$ cat config.mk
export PLATFORM = ihp-sg13g2
export DESIGN_NAME = hold_led_flat
export DESIGN_NICKNAME = d
export VERILOG_FILES = /design/src/rtl/hold_led_if.sv /design/src/rtl/hold_led.sv /design/src/flat_wrapper.sv
export SDC_FILE = /design/constraint.sdc
export NUM_CORES = 1
export LEC_CHECK = 0
export BUFFER_PORTS_ARGS = -buffer_cell sg13g2_buf_4
export CORE_AREA = 17 17 80 83
export DETAILED_ROUTE_END_ITERATION = 8
export DIE_AREA = 0 0 97 100
export SETUP_SLACK_MARGIN = 0.05
export SLEW_MARGIN = 5
export SYNTH_ARGS = -nofsm -noshare
export SYNTH_HDL_FRONTEND = slang
export SYNTH_SLANG_ARGS = --single-unit
$ cat constraint.sdc
create_clock -name clk -period 1.7 [get_ports clk]
set_clock_uncertainty 0.1 [all_clocks]
set_input_delay 0 -clock clk [delete_from_list [all_inputs] [get_ports clk]]
set_output_delay 0 -clock clk [all_outputs]
set_load 0.05 [all_outputs]
$ cat src/rtl/hold_led_if.sv
// Indicator bus for the hold_led driver: carries the single LED line.
interface hold_led_if;
   logic LED;

   // Driver side owns the LED line.
   modport master (output LED);
   // Consumer side only observes it.
   modport slave  (input  LED);
endinterface

$ cat src/rtl/hold_led.sv
// Timed indicator driver: after each reset release, LED is high for exactly
// `cycle` clock periods, then stays low until the next reset assertion.
module hold_led #(
   parameter int unsigned cycle = 250
) (
   input  logic       clk,
   input  logic       reset,
   hold_led_if.master bus
);

   localparam int unsigned CntW = $clog2(cycle + 1);
   localparam logic [CntW-1:0] CntLast = CntW'(cycle - 1);

   typedef enum logic [1:0] {
      StArm  = 2'd0,
      StHold = 2'd1,
      StDone = 2'd2
   } state_e;

   state_e          state_q, state_d;
   logic [CntW-1:0] cnt_q, cnt_d;
   logic            led_q, led_d;

   // State, counter and LED flops; reset clears all of them without a clock.
   always_ff @(posedge clk or negedge reset) begin
      if (!reset) begin
         state_q <= StArm;
         cnt_q   <= '0;
         led_q   <= 1'b0;
      end else begin
         state_q <= state_d;
         cnt_q   <= cnt_d;
         led_q   <= led_d;
      end
   end

   // Next-state logic: ARM starts the window, HOLD counts it out, DONE parks.
   always_comb begin
      state_d = state_q;
      cnt_d   = cnt_q;
      led_d   = led_q;
      case (state_q)
         StArm: begin
            state_d = StHold;
            cnt_d   = '0;
            led_d   = 1'b1;
         end
         StHold: begin
            if (cnt_q == CntLast) begin
               state_d = StDone;
               cnt_d   = '0;
               led_d   = 1'b0;
            end else begin
               cnt_d = cnt_q + CntW'(1);
               led_d = 1'b1;
            end
         end
         StDone: begin
            cnt_d = '0;
            led_d = 1'b0;
         end
         // Unused encoding: park safely with the indicator off.
         default: begin
            state_d = StDone;
            cnt_d   = '0;
            led_d   = 1'b0;
         end
      endcase
   end

   // LED is taken straight from its flop.
   assign bus.LED = led_q;

endmodule

$ cat src/flat_wrapper.sv
// flat-port wrapper written by rule: the top's interface ports become plain ports
module hold_led_flat 
#(
   parameter int unsigned cycle = 250
)
  (clk, reset, bus_LED);
  hold_led_if bus_i ();
  input  logic clk;
  input  logic reset;
  output wire logic [$bits(bus_i.LED)-1:0] bus_LED;
  assign bus_LED = bus_i.LED;
  hold_led #(.cycle(cycle)) u_core (.clk(clk), .reset(reset), .bus(bus_i));
endmodule
==> impl_metrics.json, run 1 <==
{
  "status": "complete, no violations",
  "pwr-share-comb_pct": 1.4,
  "cts_tree": "done",
  "synth_top_area_cell": "dfrbpq_1",
  "numCtsBuffers": 3,
  "leakage_nw": 179,
  "multi_input_area_um2": 328,
  "diodes": 0,
  "initial_core_util_pct": 23.8,
  "slew_headroom_pct": 85.4,
  "cts-root-buf": "buf_2",
  "finalSetupTns_ns": 0,
  "critical-path-max-stage-delay_ns": 0.26,
  "report.power.total_uw": 428,
  "area_growth_pct": 8.70,
  "die_x_um": 97,
  "netlist.area_leader.share_pct": 60.1,
  "yosys_warnings": 1,
  "seq_area_um2": 539,
  "critPathBufInv": 0,
  "grt_pass1_wl_mm": 1.95,
  "start_kind": "register",
  "place_congestion": 0.450,
  "seqPwrFrac_pct": 78.1,
  "crit_chain": "nor2b_1, nand4_1, nor2_1, a21o_1",
  "ios": 3,
  "tightest_slew_ns": 0.365,
  "wl_per_cell_um": 18.7,
  "grt_max_degree": 8,
  "min_period_over_period_pct": 67.4,
  "hold_class": "reg2reg",
  "die_h_um": 100,
  "fin_crit_ns": 1.15,
  "cpMaxStageDelayCell": "nand4_1",
  "arrival_ns": 1.10,
  "p_int_uw": 374,
  "synth_nets": 53,
  "first_pass_iters": 3,
  "reg2reg_from": "u_core.cnt_q[0]",
  "drv_cap": 0,
  "drive_gt1_share_pct": 8.62,
  "clock_sinks": 11,
  "min-delay-start": "u_core.state_q[1]",
  "critPathCaptureType": "register",
  "clkLatencyLatePin_ns": 0.16,
  "drv_fanout": 0,
  "synth.area.top_cells": "dfrbpq_1 60%, a21oi_1 7.1%, nor2_1 5.7%",
  "finalSetupViolations": 0,
  "yosysSeqAreaShare_pct": 60.1,
  "p_switching_uw": 53.8,
  "synth.distinct_cells": 16,
  "vias_per_cell": 6.07,
  "clkTransAtPathRegs_ns": 0.06,
  "grt_pass1_vias": 352,
  "num-fill-cells": 258,
  "rsz0062_at_grt": "false",
  "cts_resized": 0,
  "startpoint": "u_core.cnt_q[0]",
  "grt_overflow_total": 0,
  "ir_drop_uv": 2090,
  "switching_share_pct": 12.6,
  "die_area_um2": 9700,
  "p_clk_share_pct": 20.5,
  "cts_setup_buffers": 0,
  "vias": 352,
  "clock_path_buffers": 2,
  "track_usage_pct": 1.97,
  "timing.fmax_mhz": 873,
  "syn_inst": 51,
  "antenna_found_initial": 0,
  "hold_violations": 0,
  "drv_slew": 0,
  "core_um2": 3770,
  "ant_nets": 0,
  "h-tree-depth": 1,
  "route.detailed.drc": 0,
  "cp_max_fo": 6,
  "hold_ws_ns": 0.178,
  "crit_required_ns": 1.65,
  "powerDensity_nw_per_um2": 439,
  "synth_area_um2": 896,
  "portBuffers": 2,
  "dr.first_iter.drc_count": 24,
  "placementRows": 16,
  "syn_area_per_cell_um2": 17.6,
  "ys_ff_latch": 11,
  "critPathTopFamily": "simple AND/OR/NAND/NOR gates",
  "path_class": "reg2reg",
  "nNetsFinal": 61,
  "routed_wl_mm": 1.09,
  "nWellTaps": 0
}
## metal layers
layer   GRT usage, %  wire length (um)  up-vias
Metal5             0                 0        -
Metal1             -                 -      192
Metal3          2.96               468        6
Metal2          5.27               585      154
Metal4             0                30        0
## stage by stage
step	utilization (%)	area [um^2]	worst slack, ns	cells
CTS	25.8	974	0.539	58
finish	25.8	974	0.554	58
detailed placement	24.5	925	0.575	53
floorplan	-	896	0.695	51
global placement	24.5	925	0.611	53
global route	25.8	974	0.418	58
## logic make-up after synthesis
logic type | Yosys count | synth area share [%]
and+or+nand+nor | 20 | 18.6
AOI/OAI and AO/OA | 11 | 11.5
DFF | 11 | 60.1
buffers and inverters | 5 | 3.24
xor gates and xnor gates | 4 | 6.48
## cells in the final DEF (no fill, tap or decap), types with 2 or more instances in the layout
master / instances
a21oi_1: 7
buf_2: 3
buf_4: 2
dfrbpq_1: 11
inv_1: 5
nand2_1: 3
nand3_1: 3
nand4_1: 2
nor2_1: 7
nor3_1: 2
o21ai_1: 3
xnor2_1: 3
## cell usage after synthesis
| library cell | number |
|---|---|
| dfrbpq_1 | 11 |
| a21oi_1 | 7 |
| nor2_1 | 7 |
| inv_1 | 4 |
| nand2_1 | 3 |
| nand3_1 | 3 |
| o21ai_1 | 3 |
| xnor2_1 | 3 |
| nand4_1 | 2 |
| nor3_1 | 2 |
| a21o_1 | 1 |
| and2_1 | 1 |
| buf_1 | 1 |
| nand2b_1 | 1 |
| nor2b_1 | 1 |
| xor2_1 | 1 |
## cell type report
type,count,share of cell area (%)
Clock buffer,3,2.79
Multi-Input combinational cell,35,33.7
Clock inverter,1,0.559
Sequential cell,11,55.3
Timing Repair Buffer,4,5.40
Inverter,4,2.23
## registers in the layout, indices dropped and copies added (netlist names)
name / cells
u_core.state_q: 2
u_core.cnt_q: 8
u_core.bus.LED: 1
## path summary, 6_finish.rpt
| kind | endpoint | slack (ns) | cells past startpoint |
|---|---|---|---|
| min reg2reg | u_core.bus.LED | 0.18 | 1 |
| min in group asynchronous | u_core.state_q[1] | 0.30 | 2 |
| max in group asynchronous | u_core.cnt_q[6] | 0.96 | 3 |
| max | u_core.state_q[1] | 0.55 | 4 |
| min | u_core.bus.LED | 0.18 | 1 |
| max reg2reg | u_core.state_q[1] | 0.55 | 4 |
## power groups by stage
stage               sequential, mW  combinational (mW)  clock, mW
floorplan                    0.340          0.00000442          0
global placement             0.340             0.00473          0
detailed placement           0.340             0.00491          0
CTS                          0.334             0.00637     0.0918
global route                 0.332             0.00693      0.106
finish                       0.334             0.00603     0.0875
## worst register-to-register path, stage by stage (launching register included)
cell	delay, ns
dfrbpq_1	0.25
nor2b_1	0.13
nand4_1	0.26
nor2_1	0.17
a21o_1	0.14
## what timing repair did
item                                   4_1_cts  5_1_grt
endpoints found under the hold margin        5        0
hold buffers                                 1        0
setup endpoints to repair                    0        0
No activity file was read; power rests on OpenSTA's default activity.
==> inputs of run 2 (changes only) <==
ABC_AREA = 1   (was not set)
clock period = 1.07 ns   (was 1.7 ns; I/O delays follow)
==> run 2 against run 1 <==
- combinational power up 62%
- synthesized area rose by 3.0%
- maximum frequency up 24%
- highest routed layer unchanged
- largest cell class unchanged
- critical endpoint is now u_core.cnt_q[7]
==> impl_metrics.json, run 2 <==
{
  "clkLatencyLatePin_ns": 0.16,
  "placementRows": 16,
  "wl_per_cell_um": 17.8,
  "p_clk_share_pct": 20.3,
  "nNetsFinal": 68,
  "synth_area_um2": 924,
  "reg2reg_from": "u_core.cnt_q[0]",
  "synth.distinct_cells": 15,
  "yosys_warnings": 1,
  "netlist.area_leader.share_pct": 58.3,
  "start_kind": "register",
  "hpwlAfterDp_um": 906,
  "reg2reg_to": "u_core.cnt_q[7]",
  "first_pass_iters": 3,
  "powerDensity_nw_per_um2": 660,
  "leakage_nw": 176,
  "clock_sinks": 11,
  "synthSimpleGateAreaFrac_pct": 32.2,
  "drv_fanout": 0,
  "synth_top_area_cell": "dfrbpq_1",
  "rr_worst_depth": 5,
  "ys_ff_latch": 11,
  "hold_class": "reg2reg",
  "drv_slew": 0,
  "ant_nets": 0,
  "syn_inst": 55,
  "grt_pass1_wl_mm": 2.04,
  "timing.fmax_mhz": 1090,
  "synth_comb_area_leader": "simple AND/OR/NAND/NOR gates",
  "initial_core_util_pct": 24.5,
  "crit_required_ns": 1.01,
  "hold_ws_ns": 0.185,
  "die_area_um2": 9700,
  "dpl.cell_count": 58,
  "synth_nets": 57,
  "diodes": 0,
  "portBuffers": 2,
  "num-fill-cells": 256,
  "dr.first_iter.drc_count": 45,
  "core_um2": 3770,
  "mostFrequentLayoutCells": "10 x inv_1, 8 x nor2_1, 8 x dfrbpq_1, 6 x nor3_1",
  "clkTransAtPathRegs_ns": 0.06,
  "cts_tree": "done",
  "cp_max_fo": 4,
  "tightest_slew_ns": 0.167,
  "nWellTaps": 0,
  "clock_path_buffers": 2,
  "vias_per_cell": 5.42,
  "synth_common_cells": "11 x dfrbpq_1, 9 x inv_1, 8 x nor2_1, 6 x nor3_1",
  "grt_pass1_vias": 374,
  "place_congestion": 0.453,
  "layout.cells.most_common": "inv_1",
  "slew_headroom_pct": 93.3,
  "top_register": "u_core.cnt_q",
  "route.detailed.drc": 0,
  "die_x_um": 97,
  "critical-path-max-stage-delay_ns": 0.22,
  "numCtsBuffers": 3,
  "whs_path_depth": 1,
  "whs_endpoint": "u_core.cnt_q[0]",
  "drive_gt1_share_pct": 29.2,
  "final-instance-count-excl-fill": 65,
  "finalSetupViolations": 0,
  "synth_most_common_cell": "dfrbpq_1",
  "area_growth_pct": 11.4,
  "synth_mux_area_share_pct": 0,
  "syn_area_per_cell_um2": 16.8,
  "cpMaxStageDelayCell": "dfrbpq_2",
  "vias": 352,
  "drv_cap": 0,
  "final_util_pct": 27.3,
  "hold_violations": 0,
  "r2r_setup_slack_ns": 0.15,
  "crit_chain": "nand2_2, nor3_2, nand3_1, nand2_1, nor2b_2",
  "finalSetupTns_ns": 0,
  "track_usage_pct": 2.05,
  "pwr-share-comb_pct": 1.4,
  "grt_overflow_total": 0,
  "seqPwrFrac_pct": 78.2,
  "grt_max_degree": 8,
  "largest_register_ffs": 8,
  "min-delay-start": "u_core.cnt_q[0]",
  "report.power.total_uw": 679,
  "p_switching_uw": 84.7,
  "rsz0062_at_grt": "false",
  "yosysSeqAreaShare_pct": 58.3,
  "die_h_um": 100,
  "fin_crit_ns": 0.922,
  "synth-xor-area-share_pct": 0,
  "path_class": "reg2reg",
  "ir_drop_uv": 2970,
  "min_period_over_period_pct": 86.1,
  "switching_share_pct": 12.5,
  "ios": 3,
  "routed_wl_mm": 1.16,
  "status": "complete, no violations",
  "antenna_found_initial": 0,
  "arrival_ns": 0.86,
  "synth_compound_area_share_pct": 2.95,
  "critPathCaptureType": "register",
  "synth.area.top_cells": "dfrbpq_1 58%, nor2_1 6.3%, nor3_1 5.9%",
  "h-tree-depth": 1,
  "cts-root-buf": "buf_2",
  "p_int_uw": 594,
  "synthFlopType": "dfrbpq_1"
}
## run 2: changes by cell type after synthesis, sizes merged, moves of 2 or more
cell,delta
a21oi,-6
inv,+6
nand2,+5
nand3,-2
nor2,+3
nor3,+7
xnor2,-3
## run 2: area by class of cell
class                      instances  area [um^2]  area share [%]
sequential                        11          544            52.9
timing repair buffer               6         67.1            6.53
multi-input combinational         34          325            31.6
clock buffer                       3         27.2            2.65
inverter                          10         59.9            5.82
clock inverter                     1         5.44           0.529
## run 2: power groups by stage
stage / sequential [mW] / combinational (mW) / clock [mW]
floorplan: 0.540 / 0.00000504 / 0
global placement: 0.540 / 0.00775 / 0
detailed placement: 0.540 / 0.00784 / 0
CTS: 0.530 / 0.0101 / 0.144
global route: 0.529 / 0.0107 / 0.162
finish: 0.531 / 0.00975 / 0.138
## run 2: what timing repair did
action / CTS / global route
hold buffers: 1 / 0
setup buffers: 0 / 2
gates resized for setup: 0 / 3
endpoints found under the setup margin: 0 / 2
endpoints found under the hold margin: 5 / 0
## run 2: worst max-delay path by stage
stage	startpoint	to	slack [ns]	cells past startpoint
final	u_core.cnt_q[0]	u_core.cnt_q[7]	0.15	5
after global routing	u_core.cnt_q[0]	u_core.cnt_q[5]	0.06	6
after CTS	u_core.cnt_q[0]	u_core.cnt_q[7]	0.12	5
after floorplan	u_core.cnt_q[0]	u_core.cnt_q[7]	0.24	5
after detailed placement	u_core.cnt_q[3]	u_core.cnt_q[7]	0.15	5
after global placement	u_core.cnt_q[0]	u_core.cnt_q[7]	0.17	5
## run 2: metal layers
layer | global-route usage [%] | routed length [um]
Metal2 | 4.79 | 624
Metal3 | 3.57 | 520
Metal4 | 0 | 13
Metal5 | 0 | 0
## run 2: cell families after synthesis
kind of cell	count (synthesis)
flip-flops	11
AO/OA/AOI/OAI	3
AND/OR/NAND/NOR	31
buffers and inverters	10
## run 2: per-stage QoR
step / setup WS [ns] / area (um^2)
6_report: 0.148 / 1030
5_1_grt: 0.0643 / 1030
4_1_cts: 0.123 / 1010
3_5_place_dp: 0.151 / 960
3_3_place_gp: 0.170 / 960
2_1_floorplan: 0.236 / 924
## run 2: critical path, delay by kind of cell (launching register included)
| kind | cells | cell delay, ns |
|---|---|---|
| DFF | 1 | 0.22 |
| and+or+nand+nor | 5 | 0.49 |
==> inputs of run 3 (changes only) <==
GPL_ROUTABILITY_DRIVEN = 0   (was not set)
MAX_ROUTING_LAYER = Metal4   (was not set)
==> run 3 against run 2 <==
- die area unchanged
- cell area unchanged
- worst hold slack improved by 0.00068 ns
- non-clock buffer count unchanged
- clock-buffer cell count unchanged
- largest cell class unchanged
- combinational power about the same
==> impl_metrics.json, run 3 (same netlist as run 2, synthesis figures left out) <==
{
  "path_class": "reg2reg",
  "numCtsBuffers": 3,
  "first_pass_iters": 4,
  "finalSetupViolations": 0,
  "grt_pass1_wl_mm": 2.06,
  "leakage_nw": 176,
  "wl_per_cell_um": 17.6,
  "top_register": "u_core.cnt_q",
  "status": "complete, no violations",
  "nWellTaps": 0,
  "grt_max_degree": 8,
  "routed_wl_mm": 1.14,
  "critical-path-max-stage-delay_ns": 0.22,
  "cp_max_fo": 4,
  "top_layer": "Metal4",
  "track_usage_pct": 2.90,
  "powerDensity_nw_per_um2": 662,
  "hold_violations": 0,
  "die_area_um2": 9700,
  "tightest_slew_ns": 0.168,
  "finalWorstSetupSlack_ns": 0.147,
  "grt_overflow_total": 0,
  "fin_crit_ns": 0.923,
  "placementRows": 16,
  "route.metal4.wl_um": 24,
  "hold_ws_ns": 0.186,
  "die_h_um": 100,
  "largest_register_ffs": 8,
  "wl_metal2_um": 603,
  "drv_slew": 0,
  "clkTransAtPathRegs_ns": 0.07,
  "cts-root-buf": "buf_2",
  "cts_tree": "done",
  "grt_pass1_vias": 378,
  "timing.fmax_mhz": 1080,
  "nNetsFinal": 68,
  "vias": 355,
  "portBuffers": 2,
  "slew_headroom_pct": 93.3,
  "antenna_found_initial": 0,
  "initial_core_util_pct": 24.5,
  "clock_path_buffers": 2,
  "crit_chain": "nand2_2, nor3_2, nand3_1, nand2_1, nor2b_2",
  "dr.first_iter.drc_count": 41,
  "ant_nets": 0,
  "crit_required_ns": 1.01,
  "route.detailed.drc": 0,
  "hold_class": "reg2reg",
  "die_x_um": 97,
  "drv_cap": 0,
  "routed-wl-metal3_um": 515,
  "critPathCaptureType": "register",
  "clkLatencyLatePin_ns": 0.16,
  "placed_area_um2": 960,
  "min_period_over_period_pct": 86.2,
  "num-fill-cells": 256,
  "arrival_ns": 0.86,
  "drv_fanout": 0,
  "r2r_setup_slack_ns": 0.15,
  "layout.cells.most_common": "inv_1",
  "dp_slack_ns": 0.151,
  "fin_area_um2": 1030,
  "hpwlAfterDp_um": 906,
  "h-tree-depth": 1,
  "clock_sinks": 11,
  "vias_per_cell": 5.46,
  "area_growth_pct": 11.4,
  "rsz0062_at_grt": "false",
  "start_kind": "register",
  "cpMaxStageDelayCell": "dfrbpq_2",
  "core_um2": 3770,
  "mostFrequentLayoutCells": "10 x inv_1, 8 x nor2_1, 8 x dfrbpq_1, 6 x nor3_1",
  "drive_gt1_share_pct": 29.2,
  "finalSetupTns_ns": 0,
  "ios": 3,
  "diodes": 0,
  "ir_drop_uv": 2960
}
## run 3: critical path, delay by kind of cell, from the launching register on
family | cells | cell delay [ns]
AND/OR/NAND/NOR | 5 | 0.49
flip-flops | 1 | 0.22
## run 3: layout make-up
cell class | instances | area, um^2 | area share, %
Clock buffer | 3 | 27.2 | 2.65
Inverter | 10 | 59.9 | 5.82
Sequential cell | 11 | 544 | 52.9
Timing Repair Buffer | 6 | 67.1 | 6.53
Multi-Input combinational cell | 34 | 325 | 31.6
Clock inverter | 1 | 5.44 | 0.529
## run 3: timing repair
item                                    in CTS  in global routing
setup buffers                                0                  2
gates resized for setup                      0                  3
endpoints found under the hold margin        5                  0
endpoints found under the setup margin       0                  2
hold buffers                                 1                  0
## run 3: per-layer routing
metal	GRT usage [%]	vias up
Metal1	-	202
Metal2	4.85	143
Metal3	3.57	10
Metal4	0	0
Metal5	-	-
## run 3: power breakdown
group	internal (mW)	total (mW)	switching (mW)
sequential	0.531	0.531	0
clock	0.0587	0.140	0.0811
combinational	0.00426	0.00978	0.00551
## run 3: worst paths after layout
path | from | depth (start not counted) | endpoint
worst max-delay path | u_core.cnt_q[0] | 5 | u_core.cnt_q[7]
worst min-delay path | u_core.cnt_q[0] | 1 | u_core.cnt_q[0]
worst max register to register | u_core.cnt_q[0] | 5 | u_core.cnt_q[7]
min in group asynchronous | reset | 2 | u_core.cnt_q[7]
max in group asynchronous | reset | 3 | u_core.bus.LED
worst min register to register | u_core.cnt_q[0] | 1 | u_core.cnt_q[0]
## run 3: through the flow
step / util [%] / instances / total power, mW
5_1_grt: 27.3 / 65 / 0.703
2_1_floorplan: - / 55 / 0.540
4_1_cts: 26.7 / 63 / 0.685
6_report: 27.3 / 65 / 0.681
3_5_place_dp: 25.4 / 58 / 0.548
3_3_place_gp: 25.4 / 58 / 0.548
